[config.mk]
export PLATFORM = asap7
export DESIGN_NAME = mulxx_core
export DESIGN_NICKNAME = d
export VERILOG_FILES = /design/src/rtl/mulxx_core.sv
export SDC_FILE = /design/constraint.sdc
export NUM_CORES = 1
export LEC_CHECK = 0
export BUFFER_PORTS_ARGS = -buffer_cell BUFx2_ASAP7_75t_R
export CORE_MARGIN = 3
export CORE_UTILIZATION = 60
export CORNER = TC
export CTS_CLUSTER_SIZE = 25
export DETAILED_ROUTE_END_ITERATION = 8
export PLACE_DENSITY = 0.77
export SYNTH_ARGS = -nofsm -noshare
export SYNTH_HDL_FRONTEND = slang
export SYNTH_SLANG_ARGS = --single-unit
[constraint.sdc]
# times in ps, capacitances in fF
create_clock -name clock -period 3130 [get_ports clock]
set_clock_uncertainty 15 [all_clocks]
set_input_delay 0 -clock clock [delete_from_list [all_inputs] [get_ports clock]]
set_output_delay 0 -clock clock [all_outputs]
set_load 5 [all_outputs]
[src/rtl/mulxx_core.sv]
// Registered signed/unsigned multiplier with arithmetic right shift of the product.
// Optional MULXX_ROUND_EN: round half up before the shift instead of flooring.
module mulxx_core #(
    parameter int WORD_SIZE = 18
) (
    input  logic                 clock,
    input  logic                 reset,
    input  logic                 in_valid,
    input  logic [WORD_SIZE-1:0] r0,
    input  logic [WORD_SIZE-1:0] r1,
    input  logic [4:0]           shift,
    input  logic                 signx,
    input  logic                 signy,
    output logic [WORD_SIZE-1:0] res,
    output logic                 out_valid
);

    localparam int EXT_W = WORD_SIZE + 1;
    localparam int PROD_W = 2 * WORD_SIZE + 2;
    localparam logic [4:0] MAX_SHIFT = 5'd18;

    logic signed [EXT_W-1:0]  x_ext;
    logic signed [EXT_W-1:0]  y_ext;
    logic signed [PROD_W-1:0] x_wide;
    logic signed [PROD_W-1:0] y_wide;
    logic signed [PROD_W-1:0] prod;
    logic signed [PROD_W-1:0] prod_adj;
    logic signed [PROD_W-1:0] shifted;
    logic [4:0]               shift_eff;

    logic [WORD_SIZE-1:0] res_d;
    logic [WORD_SIZE-1:0] res_q;
    logic                 out_valid_d;
    logic                 out_valid_q;

    always_comb begin
        // One extra bit lets unsigned operands live in a signed product.
        x_ext     = signx ? $signed({r0[WORD_SIZE-1], r0}) : $signed({1'b0, r0});
        y_ext     = signy ? $signed({r1[WORD_SIZE-1], r1}) : $signed({1'b0, r1});
        x_wide    = PROD_W'(x_ext);
        y_wide    = PROD_W'(y_ext);
        prod      = x_wide * y_wide;
        shift_eff = (shift > MAX_SHIFT) ? MAX_SHIFT : shift;
`ifdef MULXX_ROUND_EN
        if (shift_eff != 5'd0) begin
            prod_adj = prod + (PROD_W'(1) << (shift_eff - 5'd1));
        end else begin
            prod_adj = prod;
        end
`else
        prod_adj = prod;
`endif
        shifted = prod_adj >>> shift_eff;
    end

    always_comb begin
        res_d       = res_q;
        out_valid_d = 1'b0;
        if (in_valid) begin
            res_d       = shifted[WORD_SIZE-1:0];
            out_valid_d = 1'b1;
        end
    end

    always_ff @(posedge clock) begin
        if (reset) begin
            res_q       <= '0;
            out_valid_q <= 1'b0;
        end else begin
            res_q       <= res_d;
            out_valid_q <= out_valid_d;
        end
    end

    assign res       = res_q;
    assign out_valid = out_valid_q;

endmodule

==> flow_metrics.tcl, run 1 <==
set metrics [dict create \
    grt_pass1_vias 16402 \
    dieArea_um2 681.7 \
    htreeDepth 1 \
    grt_overflow 0 \
    antenna-diode-count 0 \
    clk_latency_ps 52 \
    worstPathMaxFanout 26 \
    synth.distinct_cells 46 \
    portBuffers 64 \
    io_pins 65 \
    grt_max_degree 47 \
    tightestPinTransition_ps 311.6 \
    synth_most_common_cell "INVx1" \
    wl_per_cell_um 1.952 \
    finalCritPeriodShare_pct 38.05 \
    clk_pin_slew_ps 22 \
    clockRootBuffer "BUFx4" \
    synth_top_area_cell "FAx1" \
    cts_sinks 19 \
    worstPathArrival_ps 1224 \
    cts_tree "done" \
    maxCapViolations 0 \
    outcome "completed" \
    ys_seq_area_share_pct 2.283 \
    regArea_um2 5.540 \
    track_usage_pct 8.282 \
    cts_resized 0 \
    start_kind "primary input" \
    synth_area_um2 242.7 \
    area_growth_syn_to_layout_pct 0.2341 \
    hold_viol_final 0 \
    initial_core_util_pct 61.46 \
    first_pass_iters 4 \
    vias 17070 \
    max_freq_mhz 839.6 \
    syn_nets 2640 \
    critPathRequiredTime_ps 3163 \
    critPathCaptureType "flop" \
    syn_inst 2278 \
    vias_per_cell 7.193 \
    slew_viol_final 0 \
    die_h_um 26.11 \
    drt_wl_total_um 4633 \
    synth_top_area_share_pct 26.58 \
    grt_pass1_wl_um 7802 \
    worstSetupPathType "in -> reg" \
    fillers 2166 \
    drive_gt1_share_pct 38.17 \
    fin_ws_ps 1939 \
    synth_seq_cells 19 \
    finalCriticalPeriod_ps 1191 \
    fin_nets 2590 \
    synthArstFlopShare_pct 0 \
    dp_hpwl_um 4047 \
    avgSynthCellArea_um2 0.1065 \
    cts_max_path_buffers 2 \
    setup_viol_count_final 0 \
    multiInputGateArea_um2 204.3 \
    chipWidth_um 26.11 \
    place_ws_ps 1898 \
    fin_setup_tns_ps 0 \
    numCtsBuffers 3 \
    grt_setup_unrepaired "no" \
    maxSlewHeadroom_pct 2.631 \
    remaining_drc_errors 0 \
    drtIter0Drc 449 \
    drtAntennaViolNets 0 \
    yosysWarnings 1 \
    synth.area.top_cells "FAx1 27%, AND2x2 13%, INVx1 9.6%" \
    placement_rows 73 \
    synthTopCellsByCount "534 x INVx1, 360 x AND2x2, 316 x FAx1" \
    hp-class "in -> reg" \
    gp_congestion 0.6018 \
    coreArea_um2 394.9 \
    synth_flop_cell "DFFHQNx1" \
]
## flip-flops by register name, indices dropped and copies added, names as in the netlist
register / count
out_valid: 1
res: 18
## repair_timing
item	in CTS	in global routing
hold buffers	5	0
setup endpoints to repair	0	0
hold endpoints to repair	8	0
setup buffers	0	0
## layout make-up
cell class	instances	area share (%)
inverters	535	9.639
repair buffers	72	2.176
flip-flops and latches	19	2.278
well taps	146	1.750
multi-input cells	1597	84.00
clock buffers	4	0.1558
## layer usage
metal / GRT usage [%] / up-vias / wire [µm]
M7: 0 / - / 0
M6: 0 / 0 / 0
M5: 1.029 / 6 / 93
M4: 1.378 / 94 / 524
M3: 18.20 / 1077 / 2454
M2: 19.06 / 9761 / 1559
M1: - / 6132 / -
## cells by family (layout without fill, tap and decap cells)
| logic type | after synthesis | after routing | synth area share, % |
|---|---|---|---|
| XOR/XNOR | 200 | 200 | 13.24 |
| flip-flops | 19 | 19 | 2.283 |
| AND/OR/NAND/NOR | 714 | 714 | 26.42 |
| AO/OA/AOI/OAI | 333 | 333 | 16.12 |
| adder cells (fa/ha/maj) | 350 | 350 | 28.42 |
| buffers and inverters | 662 | 611 | 13.52 |
## placed cells by master (no fill, tap or decap), drive strengths merged, types with 3 or more instances in the layout
cell type / synthesis / final
OR5: 5 / 5
OR4: 11 / 11
AO31: 6 / 6
AND3: 45 / 45
FA: 316 / 316
OR3: 50 / 50
DFFHQN: 19 / 19
MAJ: 34 / 34
XNOR2: 137 / 137
OA21: 62 / 62
AOI21: 32 / 32
OA31: 3 / 3
AOI221: 3 / 3
AO22: 6 / 6
OAI22: 4 / 4
OA211: 38 / 38
NAND3: 3 / 3
XOR2: 63 / 63
AO32: 6 / 6
AOI211: 14 / 14
AOI22: 3 / 3
INV: 535 / 535
AO211: 6 / 6
AO21: 101 / 101
OR2: 55 / 55
AND5: 3 / 3
NOR2: 54 / 54
AND4: 13 / 13
AND2: 362 / 362
OA221: 3 / 3
AO221: 15 / 15
OAI21: 25 / 25
NOR3: 10 / 10
BUF: 127 / 76
NAND2: 103 / 103
## final timing paths
check	slack, ps	endpoint	depth (start not counted)	start
min	3	res[6]$_SDFFE_PP0P_	3	in_valid
max reg2reg	2989	res[15]$_SDFFE_PP0P_	3	res[15]$_SDFFE_PP0P_
max	1939	res[15]$_SDFFE_PP0P_	22	r0[2]
min reg2reg	46	res[4]$_SDFFE_PP0P_	1	res[4]$_SDFFE_PP0P_
## worst max-delay path: stages
cell      delay, ps
BUFx2            51
AND2x2           41
FAx1            123
XNOR2x1          51
OR3x2            53
INVx4            17
FAx1            123
INVx1            43
OA21x2           30
AND2x2           22
FAx1            215
OA211x2          91
OR5x1            46
OA221x2          53
OR4x1            37
OA211x2          40
XNOR2x1          27
AOI221x1         26
AOI21x1          20
OR3x1            33
OA211x2          37
OA211x2          31
## per-stage QoR
stage          hold WS [ps]  utilization [%]  cell area, µm²  instances
2_1_floorplan         10.95                -           242.7       2278
3_3_place_gp          16.79            61.41           242.5       2364
3_5_place_dp          17.15            61.41           242.5       2364
4_1_cts              0.9251            61.60           243.2       2373
5_1_grt               3.659            61.60           243.2       2373
6_report              3.287            61.60           243.2       2373
Power of run 1 is left out: the tool's default activity adds up to more than one toggle a clock period on the data nets, which glitch-free logic cannot reach.
==> run 2, diff against run 1 <==
==> constraint.sdc (replaced) <==
# times in ps, capacitances in fF
create_clock -name clock -period 1154 [get_ports clock]
set_clock_uncertainty 15 [all_clocks]
set_input_delay 0 -clock clock [delete_from_list [all_inputs] [get_ports clock]]
set_output_delay 0 -clock clock [all_outputs]
set_load 5 [all_outputs]
==> run 2 against run 1 <==
Net effect:
- setup slack got worse by 1900 ps
- critical path depth decreased by 1
- cell area up 0.68%
- critical path type unchanged
- global-route usage increased by 0.39 points
==> flow_metrics.tcl, run 2 (synthesized netlist as in run 1, its figures left out) <==
set metrics [dict create \
    tightestPinTransition_ps 301.9 \
    setup_viol_count_final 0 \
    finalCriticalPeriod_ps 1088 \
    grt_setup_unrepaired "no" \
    cts_tree "done" \
    cts_resized 0 \
    drtIter0Drc 398 \
    portBuffers 64 \
    grt_overflow 0 \
    io_pins 65 \
    utilization_pct 62.02 \
    holdBufCountCts 6 \
    cts_setup_buffers 0 \
    track_usage_pct 8.667 \
    vias 17173 \
    remaining_drc_errors 0 \
    clk_latency_ps 52 \
    slew_viol_final 0 \
    drtAntennaViolNets 0 \
    multiInputGateArea_um2 204.3 \
    largest_reg_flops 18 \
    hold_ws_ps 7.070 \
    place_ws_ps 21.53 \
    cts_sinks 19 \
    finalCritPeriodShare_pct 94.28 \
    worstPathMaxFanout 21 \
    dr_wl_m4_um 595 \
    gp_congestion 0.6044 \
    coreArea_um2 394.9 \
    fin_ws_ps 66.00 \
    final_common_cell "INVx1" \
    fillers 2143 \
    drive_gt1_share_pct 38.69 \
    max_freq_mhz 919.1 \
    dp_hpwl_um 4156 \
    m3RoutedLength_um 2511 \
    chipWidth_um 26.11 \
    hp-class "in -> reg" \
    fin_nets 2609 \
    vias_per_cell 7.179 \
    regArea_um2 5.540 \
    fin_setup_tns_ps 0 \
    start_kind "primary input" \
    maxCapViolations 0 \
    clockRootBuffer "BUFx4" \
    antenna-diode-count 0 \
    maxSlewHeadroom_pct 5.648 \
    numCtsBuffers 3 \
    worstSetupPathType "in -> reg" \
    layout_common_cells "534 x INVx1, 360 x AND2x2, 316 x FAx1" \
    worstPathArrival_ps 1120 \
    htreeDepth 1 \
    critPathRequiredTime_ps 1186 \
    hold_viol_final 0 \
    wl_m2_um 1619 \
    area_growth_syn_to_layout_pct 0.9132 \
    clk_pin_slew_ps 21 \
    cts_max_path_buffers 2 \
    grt_pass1_wl_um 8068 \
    wl_per_cell_um 2.013 \
    grt_pass1_vias 16651 \
    drt_wl_total_um 4816 \
    dieArea_um2 681.7 \
    die_h_um 26.11 \
    placement_rows 73 \
    outcome "completed" \
    initial_core_util_pct 61.46 \
    grt_max_degree 41 \
    first_pass_iters 4 \
    critPathCaptureType "flop" \
]
==> run 2: cell count changes in the layout (fill, tap and decap cells not counted) <==
cell / change
BUFx3: +18
BUFx2: +1
==> run 2: path summary, 6_finish.rpt <==
check	from	endpoint	slack [ps]	cells past startpoint
setup reg to reg	res[15]$_SDFFE_PP0P_	res[15]$_SDFFE_PP0P_	1012	3
hold reg to reg	res[4]$_SDFFE_PP0P_	res[4]$_SDFFE_PP0P_	47	1
hold / removal	shift[4]	res[6]$_SDFFE_PP0P_	7	3
setup / recovery	r1[9]	res[15]$_SDFFE_PP0P_	66	21
==> run 2: worst max-delay path, cell delays in order <==
cell	delay, ps
BUFx2	41
AND2x2	41
XNOR2x2	31
XNOR2x2	37
FAx1	122
OR2x2	48
NOR2x1	17
FAx1	69
XOR2x2	49
FAx1	207
OA211x2	90
OR5x1	45
OA221x2	54
OR4x1	39
OA211x2	40
XNOR2x1	27
AOI221x1	26
AOI21x1	20
OR3x1	34
OA211x2	39
OA211x2	33
==> run 2: cell type report <==
class / instances / area share, %
Tap cell: 146 / 1.739
Timing Repair Buffer: 91 / 2.834
Clock buffer: 4 / 0.1548
Inverter: 535 / 9.574
Sequential cell: 19 / 2.262
Multi-Input combinational cell: 1597 / 83.44
==> run 2: per-layer routing <==
layer	GRT usage (%)	share of wire, %	vias to the layer above
M7	0	0	-
M5	0.9305	1.8	0
M1	-	-	6170
M6	0	0	0
M4	1.922	12	97
M2	20.09	34	9788
M3	18.67	52	1118
==> run 2: through the flow <==
stage	instances	area, µm²
2_1_floorplan	2278	242.7
3_3_place_gp	2382	244.1
3_5_place_dp	2382	244.1
5_1_grt	2392	244.9
4_1_cts	2392	244.9
6_report	2392	244.9
Power of run 2 is left out for the same reason.
==> run 3, diff against run 2 <==
--- a/config.mk
+++ b/config.mk
@@ -7,11 +7,11 @@
 export LEC_CHECK = 0
 export BUFFER_PORTS_ARGS = -buffer_cell BUFx2_ASAP7_75t_R
 export CORE_MARGIN = 3
-export CORE_UTILIZATION = 60
+export CORE_UTILIZATION = 59
 export CORNER = TC
 export CTS_CLUSTER_SIZE = 25
 export DETAILED_ROUTE_END_ITERATION = 8
-export PLACE_DENSITY = 0.77
+export PLACE_DENSITY = 0.79
 export SYNTH_ARGS = -nofsm -noshare
 export SYNTH_HDL_FRONTEND = slang
 export SYNTH_SLANG_ARGS = --single-unit
==> constraint.sdc (replaced) <==
# times in ps, capacitances in fF
create_clock -name clock -period 880 [get_ports clock]
set_clock_uncertainty 15 [all_clocks]
set_input_delay 0 -clock clock [delete_from_list [all_inputs] [get_ports clock]]
set_output_delay 0 -clock clock [all_outputs]
set_load 5 [all_outputs]
==> run 3 against run 2 <==
Net effect:
- the run now ends with setup timing unresolved
- core utilization is 9.0 points higher
- count of clock-buffer cells in the layout stayed put
- die area is 1.3% higher
- critical path depth is 12 higher
- via count is 12% higher
- routed wire length is 16% higher
- first-iteration DRC count is 22% higher
- register-to-register slack worse by 270 ps
- non-clock buffer count is 387 higher
- final cell count is 16% higher
- flip-flop and latch count stayed put
==> flow_metrics.tcl, run 3 (synthesized netlist as in run 1, its figures left out) <==
set metrics [dict create \
    start_kind "primary input" \
    grt_max_degree 41 \
    placement_rows 74 \
    hold_viol_final 0 \
    maxCapViolations 0 \
    finalCritPeriodShare_pct 100.8 \
    violations "setup timing" \
    hp-class "in -> reg" \
    worstPathMaxFanout 4 \
    worstSetupPathType "in -> reg" \
    clk_pin_slew_ps 21 \
    area_growth_syn_to_layout_pct 18.47 \
    cts_tree "done" \
    hold_ws_ps 2.463 \
    critPathCaptureType "flop" \
    finalCriticalPeriod_ps 887.3 \
    drt_wl_total_um 5590 \
    final_common_cell "INVx1" \
    grt_setup_unrepaired "yes" \
    layout_common_cells "525 x INVx1, 347 x BUFx3, 331 x AND2x2" \
    io_pins 65 \
    numCtsBuffers 3 \
    portBuffers 64 \
    vias 19257 \
    gp_congestion 0.6199 \
    remaining_drc_errors 0 \
    wl_per_cell_um 2.010 \
    clk_latency_ps 51 \
    fin_nets 2996 \
    dp_hpwl_um 4673 \
    vias_per_cell 6.924 \
    tightestPinTransition_ps 156.9 \
    cts_sinks 19 \
    chipWidth_um 26.28 \
    clockRootBuffer "BUFx4" \
    die_h_um 26.28 \
    grt_overflow 0 \
    crit_slowest_cell "FAx1" \
    drtAntennaViolNets 0 \
    outcome "finished, violations left" \
    worstPathArrival_ps 920 \
    drtIter0Drc 486 \
    drive_gt1_share_pct 48.61 \
    critPathMostFrequentCell "FAx1" \
    fin_ws_ps -7.269 \
    critPathRequiredTime_ps 913 \
    cts_max_path_buffers 2 \
    htreeDepth 1 \
    grt_pass1_vias 18338 \
    coreArea_um2 404.6 \
    max_freq_mhz 1127 \
    setup_viol_count_final 4 \
    antenna-diode-count 0 \
    largest_reg_flops 18 \
    track_usage_pct 8.886 \
    slowest_delay_ps 56 \
    first_pass_iters 4 \
    dieArea_um2 690.6 \
    grt_pass1_wl_um 8608 \
    maxSlewHeadroom_pct 50.98 \
    slew_viol_final 0 \
    initial_core_util_pct 59.98 \
]
run 3: changes by cell type in the layout (fill, tap and decap cells not counted), sizes merged:
cell,before,now
BUF,95,482
run 3: repair_timing:
item / 4_1_cts / 5_1_grt
setup buffers: 10 / 53
pin swaps: 25 / 189
setup endpoints to repair: 14 / 17
hold endpoints to repair: 8 / 0
gates cloned: 0 / 5
hold buffers: 6 / 0
gates resized for setup: 4 / 187
run 3: cell type report:
type                    count  area, µm²
flip-flops and latches     19      5.540
inverters                 535      23.61
well taps                 148      4.316
multi-input cells        1597      206.8
repair buffers            478      46.89
clock buffers               4     0.3791
fillers                  1782      117.1
run 3: worst paths after layout:
kind | from | end | slack (ps) | cells past startpoint
worst max-delay path | r0[14] | res[17]$_SDFFE_PP0P_ | -7 | 33
worst min-delay path | shift[1] | res[17]$_SDFFE_PP0P_ | 2 | 4
worst max register to register | res[15]$_SDFFE_PP0P_ | res[15]$_SDFFE_PP0P_ | 738 | 3
worst min register to register | res[2]$_SDFFE_PP0P_ | res[2]$_SDFFE_PP0P_ | 46 | 1
run 3: worst max-delay path, delay by kind of cell:
family / cells / cell delay [ps]
fa+ha+maj: 7 / 318
buf+inv: 13 / 255
compound gates: 7 / 191
simple gates: 5 / 124
xor+xnor: 1 / 24
run 3: routing by layer:
metal	up-vias	GRT usage (%)	routed length, µm
M1	6957	-	-
M2	10812	19.95	1693
M3	1408	19.94	3068
M4	80	1.673	717
M5	0	0.8856	111
M6	0	0	0
M7	-	0	0
run 3: stage by stage:
stage                     TNS [ps]  util, %  std cells  worst slack [ps]  instance area (µm²)
after CTS                        0    68.02       2724            0.1071                275.2
after floorplan              -1159        -       2278            -89.18                243.8
after global placement       -1012    67.62       2706            -73.97                273.6
after global routing        -399.4    71.06       2781            -43.27                287.5
after detailed placement     -1250    67.62       2706            -90.06                273.6
final                       -12.82    71.06       2781            -7.269                287.5
Power of run 3 is left out for the same reason.
